## src/rtl/proc_mem_arbiter.sv

```systemverilog
// Arbitrates IF and LS requesters onto one fixed-latency synchronous memory port.
// Define ARB_PERF_CNT_EN to add per-requester 16-bit grant counters.
module proc_mem_arbiter #(
    parameter int unsigned AW         = 8,
    parameter int unsigned DW         = 32,
    parameter int unsigned MEM_LAT    = 1,
    parameter int unsigned STARVE_LIM = 2
) (
    input  logic          clk,
    input  logic          rst,
    input  logic          if_req,
    input  logic [AW-1:0] if_addr,
    output logic          if_ack,
    output logic [DW-1:0] if_rdata,
    input  logic          ls_req,
    input  logic          ls_we,
    input  logic [AW-1:0] ls_addr,
    input  logic [DW-1:0] ls_wdata,
    output logic          ls_ack,
    output logic [DW-1:0] ls_rdata,
    output logic          mem_en,
    output logic          mem_we,
    output logic [AW-1:0] mem_addr,
    output logic [DW-1:0] mem_wdata,
    input  logic [DW-1:0] mem_rdata,
`ifdef ARB_PERF_CNT_EN
    output logic [15:0]   if_grant_cnt,
    output logic [15:0]   ls_grant_cnt,
`endif
    output logic          busy
);

    localparam int unsigned LW = $clog2(MEM_LAT + 1);
    localparam int unsigned SW = $clog2(STARVE_LIM + 1);

    typedef enum logic [1:0] {StIdle, StIssue, StWait, StDone} state_e;

    state_e          r_state, w_next;
    logic            r_owner_ls;
    logic            r_we;
    logic [AW-1:0]   r_addr;
    logic [DW-1:0]   r_wdata;
    logic [DW-1:0]   r_if_rdata;
    logic [DW-1:0]   r_ls_rdata;
    logic [LW-1:0]   r_lat;
    logic [SW-1:0]   r_starve;
    logic            w_any_req;
    logic            w_pick_if;
    logic            w_last;
`ifdef ARB_PERF_CNT_EN
    logic [15:0]     r_if_cnt;
    logic [15:0]     r_ls_cnt;
`endif

    always_ff @(posedge clk or posedge rst) begin
        if (rst) begin
            r_state <= StIdle;
        end else begin
            r_state <= w_next;
        end
    end

    always_comb begin
        w_next    = r_state;
        mem_en    = 1'b0;
        mem_we    = 1'b0;
        mem_addr  = '0;
        mem_wdata = '0;
        if_ack    = 1'b0;
        ls_ack    = 1'b0;
        busy      = (r_state != StIdle);
        w_any_req = if_req | ls_req;
        // LS wins ties unless IF has been passed over STARVE_LIM times
        w_pick_if = if_req & (~ls_req | (r_starve == SW'(STARVE_LIM)));
        w_last    = (r_lat == LW'(1));
        unique case (r_state)
            StIdle: begin
                if (w_any_req) w_next = StIssue;
            end
            StIssue: begin
                mem_en    = 1'b1;
                mem_we    = r_we;
                mem_addr  = r_addr;
                mem_wdata = r_wdata;
                w_next    = StWait;
            end
            StWait: begin
                if (w_last) w_next = StDone;
            end
            StDone: begin
                if_ack = ~r_owner_ls;
                ls_ack = r_owner_ls;
                w_next = StIdle;
            end
            default: w_next = StIdle;
        endcase
    end

    always_ff @(posedge clk or posedge rst) begin
        if (rst) begin
            r_owner_ls <= 1'b0;
            r_we       <= 1'b0;
            r_addr     <= '0;
            r_wdata    <= '0;
            r_if_rdata <= '0;
            r_ls_rdata <= '0;
            r_lat      <= '0;
            r_starve   <= '0;
`ifdef ARB_PERF_CNT_EN
            r_if_cnt   <= '0;
            r_ls_cnt   <= '0;
`endif
        end else if (r_state == StIdle) begin
            if (w_any_req) begin
                r_owner_ls <= ~w_pick_if;
                r_we       <= ~w_pick_if & ls_we;
                r_addr     <= w_pick_if ? if_addr : ls_addr;
                r_wdata    <= w_pick_if ? '0 : ls_wdata;
                if (w_pick_if) begin
                    r_starve <= '0;
                end else if (if_req && (r_starve != SW'(STARVE_LIM))) begin
                    r_starve <= r_starve + SW'(1);
                end
            end
        end else if (r_state == StIssue) begin
            r_lat <= LW'(MEM_LAT);
`ifdef ARB_PERF_CNT_EN
            if (r_owner_ls) r_ls_cnt <= r_ls_cnt + 16'd1;
            else            r_if_cnt <= r_if_cnt + 16'd1;
`endif
        end else if (r_state == StWait) begin
            r_lat <= r_lat - LW'(1);
            // Stores leave both read-data registers untouched
            if (w_last && !r_we) begin
                if (r_owner_ls) r_ls_rdata <= mem_rdata;
                else            r_if_rdata <= mem_rdata;
            end
        end
    end

    assign if_rdata = r_if_rdata;
    assign ls_rdata = r_ls_rdata;
`ifdef ARB_PERF_CNT_EN
    assign if_grant_cnt = r_if_cnt;
    assign ls_grant_cnt = r_ls_cnt;
`endif

endmodule
```

## config.mk

```make
export PLATFORM = ihp-sg13g2
export DESIGN_NAME = proc_mem_arbiter
export DESIGN_NICKNAME = d
export VERILOG_FILES = /design/src/rtl/proc_mem_arbiter.sv
export SDC_FILE = /design/constraint.sdc
export NUM_CORES = 1
export LEC_CHECK = 0
export BUFFER_PORTS_ARGS = -buffer_cell sg13g2_buf_2
export CAP_MARGIN = 40
export CORE_MARGIN = 24
export CORE_UTILIZATION = 39
export DETAILED_ROUTE_END_ITERATION = 8
export PLACE_DENSITY = 0.7
export RECOVER_POWER = 50
export REMOVE_ABC_BUFFERS = 1
export SLEW_MARGIN = 30
export SYNTH_ARGS = -nofsm -noshare
export SYNTH_HDL_FRONTEND = slang
export SYNTH_SLANG_ARGS = --single-unit
```

## constraint.sdc

```tcl
create_clock -name clk -period 2.7 [get_ports clk]
set_input_delay 0.405 -clock clk [delete_from_list [all_inputs] [get_ports clk]]
set_output_delay 0.405 -clock clk [all_outputs]
set_load 0.03 [all_outputs]
```

==> results of run 1 <==
[worst max-delay path, cell delays in order, from the launching register on]
cell      delay, ps
dfrbpq_1        250
nor2b_1         310
buf_1           190
buf_1           170
and2_1          120
buf_2           120
[metal layers]
metal	routed length, um	GRT usage	share of wire	vias to the layer above
Metal4	100	0	0.0051	0
Metal3	7810	0.0983	0.40	16
Metal1	-	-	-	1813
Metal2	11500	0.182	0.59	1547
Metal5	0	0	0	-
[registers in the layout (all words and copies together), names as in the netlist, 2 cells and up]
| name | count |
|---|---|
| if_rdata | 32 |
| r_wdata | 32 |
| r_state | 2 |
| r_starve | 2 |
| r_addr | 8 |
| ls_rdata | 32 |
[worst paths after layout]
| kind | startpoint | end | cells past startpoint |
|---|---|---|---|
| worst max register to register | r_state[1]$_DFFE_PP0P_ | if_rdata[30]$_DFFE_PP0P_ | 5 |
| worst min register to register | r_wdata[26]$_DFFE_PP0P_ | r_wdata[26]$_DFFE_PP0P_ | 2 |
| worst max-delay path | r_state[0]$_DFFE_PP0P_ | mem_wdata[7] | 5 |
| worst min-delay path | r_wdata[26]$_DFFE_PP0P_ | r_wdata[26]$_DFFE_PP0P_ | 2 |
| max in group asynchronous | rst | if_rdata[8]$_DFFE_PP0P_ | 5 |
| min in group asynchronous | rst | r_wdata[10]$_DFFE_PP0P_ | 2 |
[per-stage QoR]
step | cells | hold slack (ps) | setup WS, ps | instance area, um^2
2_1_floorplan | 362 | 262 | 182 | 8270
6_report | 620 | 281 | 845 | 11000
4_1_cts | 620 | 269 | 793 | 11100
3_3_place_gp | 602 | 270 | 1080 | 10400
3_5_place_dp | 602 | 277 | 1060 | 10400
5_1_grt | 620 | 262 | 704 | 11000
[layout make-up]
class | count | share of cell area
inverters | 38 | 0.0188
clock inverters | 1 | 0.000495
flip-flops and latches | 111 | 0.495
multi-input cells | 213 | 0.238
clock buffers | 17 | 0.0682
repair buffers | 240 | 0.180
[cells in the mapped netlist]
| master | n | area share |
|---|---|---|
| mux2_1 | 76 | 0.16 |
| xor2_1 | 1 | 0.0017 |
| buf_1 | 14 | 0.012 |
| mux2_2 | 4 | 0.0094 |
| buf_2 | 1 | 0.0011 |
| nand3_1 | 1 | 0.0011 |
| nor2b_1 | 4 | 0.0043 |
| nand3b_1 | 1 | 0.0015 |
| buf_8 | 6 | 0.017 |
| a21oi_1 | 1 | 0.0011 |
| nor3_1 | 1 | 0.0011 |
| or3_1 | 1 | 0.0015 |
| nor2_1 | 1 | 0.00085 |
| inv_1 | 38 | 0.024 |
| and2_1 | 41 | 0.044 |
| nor3_2 | 2 | 0.0038 |
| o21ai_1 | 37 | 0.039 |
| nand2_1 | 40 | 0.034 |
| and3_1 | 2 | 0.0030 |
| dfrbpq_1 | 111 | 0.64 |
[where the power goes]
| group | switching [W] | total [W] | internal (W) |
|---|---|---|---|
| Clock | 0.000447 | 0.00133 | 0.000887 |
| Sequential | 0.000259 | 0.00357 | 0.00331 |
| Combinational | 0.00122 | 0.00205 | 0.000826 |
| Total | 0.00193 | 0.00695 | 0.00502 |
[cell families (layout without fill, tap and decap cells)]
family,Yosys count,after routing,share of synthesized area
buf+inv,59,296,0.0539
mux,80,80,0.171
xor+xnor,1,1,0.00170
compound gates,38,38,0.0405
simple gates,94,94,0.0947
flops,111,111,0.638
==> results by group, run 1 <==
Status
  – Outcome: finished, violations left
  – Violated checks: fanout limit

Floorplanning
  – Rows: 38
  – Core Area: 21200 um^2
  – Die ar.: 38300 um^2
  – Initial Util: 0.403
  – Chip height: 196 um
  – Num ports: 194
  – Die width: 196 um
  – Tap cells: 0

CTS
  – Worst-Skew Late Latency: 290 ps
  – CTS Sinks: 111
  – CTS Buffer Depth: 2
  – # resized after CTS: 0
  – H-tree levels: 4
  – Root Driver: buf_8
  – CTS tree: built
  – Hold buffer count at cts: 0
  – Clk slew on worst S/H paths: 30 ps
  – CTS buffer count: 17
  – Post-CTS Setup Repair Bufs: 0

Yosys
  – Syn Inst Count: 383
  – Syn avg cell area: 22.3 um^2
  – Unique cell type count in the Yosys netlist: 20
  – Mapped cell area: 8520 um^2
  – Yosys reg bits: 111
  – Synth Warn #: 1
  – Seq/Total Area, Yosys: 0.638

Finish
  – Commonest non-fill, non-tap cell in the layout: buf_2
  – # diodes: 0
  – Layout cell share with drive strength beyond 1: 0.245
  – Fillcell total: 1191
  – Leading cell types in the layout, fill and taps excluded: buf_2 (131), dfrbpq_1 (111), buf_1 (109)
  – Final #Nets: 706
  – Multi-input logic area: 2610 um^2
  – Reg area: 5440 um^2
  – Synthesis-to-finish area growth: 29.0%
  – Final core utilization: 0.519

Routing
  – Final WL: 19.4 mm
  – DRT iter0 DRCs: 134
  – Vias: 3376
  – DR vias/cell: 5.45
  – Drt drc: 0
  – Detailed Routing Iterations Pass 1: 4
  – Post-route ant nets: 0
  – DR WL/cell: 31.4 um

Timing
  – Layout Skew: 1.65 ps
  – Slew Limit Fails: 0
  – Max-fanout violation count: 1
  – Min Tclk post-route: 1860 ps
  – Final period utilization: 0.687
  – Slew of the pin with the lowest slew margin: 551 ps
  – Setup_tns: 0 ps
  – RSZ-0062 raised after global routing: false
  – Final setup viols: 0
  – F_max: 0.539 GHz
  – Fin. Hold Viols: 0
  – Rel. slew slack: 0.780

Job
  – Max cap viols: 0

Power
  – Pwr Total: 0.00695 W
  – Worst VDD drop: 5.76 mV
  – Power Density: 632 nW/um^2
  – Leak: 710 nW

GRT
  – Vias in the first global route: 3742
  – Global route overflow: 0
  – Initial antenna violation count: 0
  – First-pass GRT wire length: 28.9 mm
  – Largest net degree at the start of global routing: 17
  – Overall routing resource usage: 0.0678

Place
  – Routability Congestion: 0.552
  – DP HPWL: 16.3 mm
  – Buffers on Ports: 193

Setup path
  – Crit path kind: register to output pin
  – FF-to-FF setup slack: 910 ps
  – CP arrival: 1450 ps
  – CP max FO: 8
  – Startpoint Class: register
  – Critical Path End Type: output pin
  – Worst Path Required: 2300 ps

Min path
  – Min-Delay Path Class: register to register
(Power assumes the default switching activity.)
==> run 2: changes to the inputs <==
==> constraint.sdc (replaced) <==
create_clock -name clk -period 1.8 [get_ports clk]
set_input_delay 0.27 -clock clk [delete_from_list [all_inputs] [get_ports clk]]
set_output_delay 0.27 -clock clk [all_outputs]
set_load 0.03 [all_outputs]
==> results by group, run 2 (synthesis gave the netlist of run 1 again) <==
Finish
  – Commonest non-fill, non-tap cell in the layout: buf_2
  – Final #Nets: 711 (+0.71%)
  – Synthesis-to-finish area growth: 30.2%
  – # diodes: 0 (unchanged)
  – Leading cell types in the layout, fill and taps excluded: buf_2 (141), dfrbpq_1 (111), buf_1 (101)
  – Layout cell share with drive strength beyond 1: 0.269 (+0.0236)

Job
  – Max cap viols: 0 (unchanged)

Timing
  – RSZ-0062 raised after global routing: false
  – Final setup viols: 0 (unchanged)
  – Rel. slew slack: 0.866 (+0.0852)
  – Fin worst setup slack: 284 ps (-561 ps)
  – WHS: 149 ps (-131 ps)
  – Final period utilization: 0.842
  – Min Tclk post-route: 1520 ps
  – Layout Skew: 3.03 ps (+1.37 ps)
  – Setup_tns: 0 ps (unchanged)
  – Slew Limit Fails: 0 (unchanged)
  – Max-fanout violation count: 1 (unchanged)
  – Slew of the pin with the lowest slew margin: 337 ps (-214 ps)
  – Fin. Hold Viols: 0 (unchanged)
  – F_max: 0.659 GHz

Power
  – Leak: 708 nW (-0.23%)
  – Worst VDD drop: 8.33 mV (+45%)
  – Power Density: 947 nW/um^2 (+50%)

Routing
  – DRT iter0 DRCs: 147 (+9.7%)
  – Detailed Routing Iterations Pass 1: 4 (unchanged)
  – Metal4 WL: 144 um (+44%)
  – Metal3 routed wirelength: 7.96 mm (+1.9%)
  – Final WL: 19.7 mm (+1.2%)
  – DR WL/cell: 31.5 um (+0.40%)
  – Post-route ant nets: 0 (unchanged)
  – DR vias/cell: 5.52 (+1.4%)
  – Uppermost layer routed: Metal4
  – Drt drc: 0 (unchanged)
  – WL Metal2: 11.6 mm (+0.37%)
  – Vias: 3450 (+2.2%)

Setup path
  – CP top delay family: simple AND/OR/NAND/NOR gates
  – Critical Path, Cell by Cell: nor2b_2 -> buf_1 -> and2_1 -> buf_2
  – CP max stage cell: dfrbpq_1
  – Worst Path Buf+Inv: 2 (-1)
  – CP peak stage delay: 250 ps (-60 ps)
  – Crit path kind: register to output pin
  – Critical Path End Type: output pin
  – CP arrival: 1250 ps (-200 ps)
  – CP max FO: 8 (unchanged)
  – Startpoint Class: register
  – Worst Path Required: 1530 ps (-770 ps)

GRT
  – Global route overflow: 0 (unchanged)
  – Initial antenna violation count: 0 (unchanged)
  – Overall routing resource usage: 0.0690 (+0.00116)
  – Largest net degree at the start of global routing: 17 (unchanged)
  – Vias in the first global route: 3845 (+2.8%)
  – First-pass GRT wire length: 29.3 mm (+1.3%)

Floorplanning
  – Chip height: 196 um (unchanged)
  – Die width: 196 um (unchanged)
  – Rows: 38 (unchanged)
  – Die ar.: 38300 um^2 (unchanged)
  – Initial Util: 0.403 (unchanged)
  – Core Area: 21200 um^2 (unchanged)
  – Num ports: 194 (unchanged)
  – Tap cells: 0 (unchanged)

CTS
  – Root Driver: buf_8
  – Post-CTS Setup Repair Bufs: 0 (unchanged)
  – H-tree levels: 4 (unchanged)
  – CTS buffer count: 17 (unchanged)
  – Worst-Skew Late Latency: 290 ps (about the same)
  – CTS Sinks: 111 (unchanged)
  – CTS Buffer Depth: 2 (unchanged)
  – CTS tree: built
  – Clk slew on worst S/H paths: 30 ps (about the same)

Status
  – Outcome: finished, violations left
  – Violated checks: fanout limit

Place
  – Routability Congestion: 0.559 (+1.2%)
  – DP HPWL: 16.5 mm (+0.66%)
  – Buffers on Ports: 193 (unchanged)
  – Dpl ws: 422 ps (-636 ps)

Min path
  – Min-Delay Path Class: input pin to register
==> run 2: cell count changes in the layout (fill, tap and decap cells not counted), sizes merged <==
| cell | change |
|---|---|
| buf | +5 |
==> run 2: metal layers <==
metal / vias to the layer above / GRT usage
Metal4: 0 / 0
Metal2: 1592 / 0.185
Metal1: 1826 / -
Metal5: - / 0
Metal3: 32 / 0.101
==> run 2: per-stage QoR <==
step | total power [W] | area (um^2) | utilization | std cells
after floorplan | 0.00743 | 8270 | - | 362
after global placement | 0.00864 | 10400 | 0.493 | 607
after detailed placement | 0.00872 | 10400 | 0.493 | 607
after CTS | 0.0108 | 11200 | 0.529 | 625
after global routing | 0.0110 | 11100 | 0.524 | 625
final | 0.0105 | 11100 | 0.524 | 625
==> run 2: repair_timing <==
| action | in CTS | in global routing |
|---|---|---|
| hold buffers | 0 | 0 |
| setup endpoints to repair | 0 | 11 |
| resized for setup | 0 | 1 |
==> run 2: final timing paths <==
check	from	to	slack [ps]	cells after the start
worst max-delay path	r_state[0]$_DFFE_PP0P_	mem_addr[2]	280	4
worst min-delay path	ls_wdata[31]	r_wdata[31]$_DFFE_PP0P_	150	3
worst max register to register	r_state[1]$_DFFE_PP0P_	ls_rdata[30]$_DFFE_PP0P_	440	4
worst min register to register	r_wdata[2]$_DFFE_PP0P_	r_wdata[2]$_DFFE_PP0P_	280	2
max in group asynchronous	rst	r_addr[7]$_DFFE_PP0P_	820	5
min in group asynchronous	rst	ls_rdata[27]$_DFFE_PP0P_	320	2
==> run 2: worst reg2reg max path: cells and delay by family, from the launching register on <==
| family | cells | stage delay [ps] |
|---|---|---|
| buffers and inverters | 1 | 250 |
| flip-flops | 1 | 260 |
| multiplexers | 1 | 200 |
| AND/OR/NAND/NOR | 2 | 530 |
==> run 2: layout make-up <==
cell class,instances,area (um^2)
fillers,1176,10100
flip-flops and latches,111,5440
multi-input cells,213,2630
repair buffers,245,2060
clock buffers,17,749
inverters,38,207
clock inverters,1,5.44
==> run 2: report_power, final <==
group | switching (W) | total, W | internal (W)
clock network | 0.000675 | 0.00201 | 0.00133
registers | 0.000392 | 0.00535 | 0.00496
logic | 0.00185 | 0.00314 | 0.00129
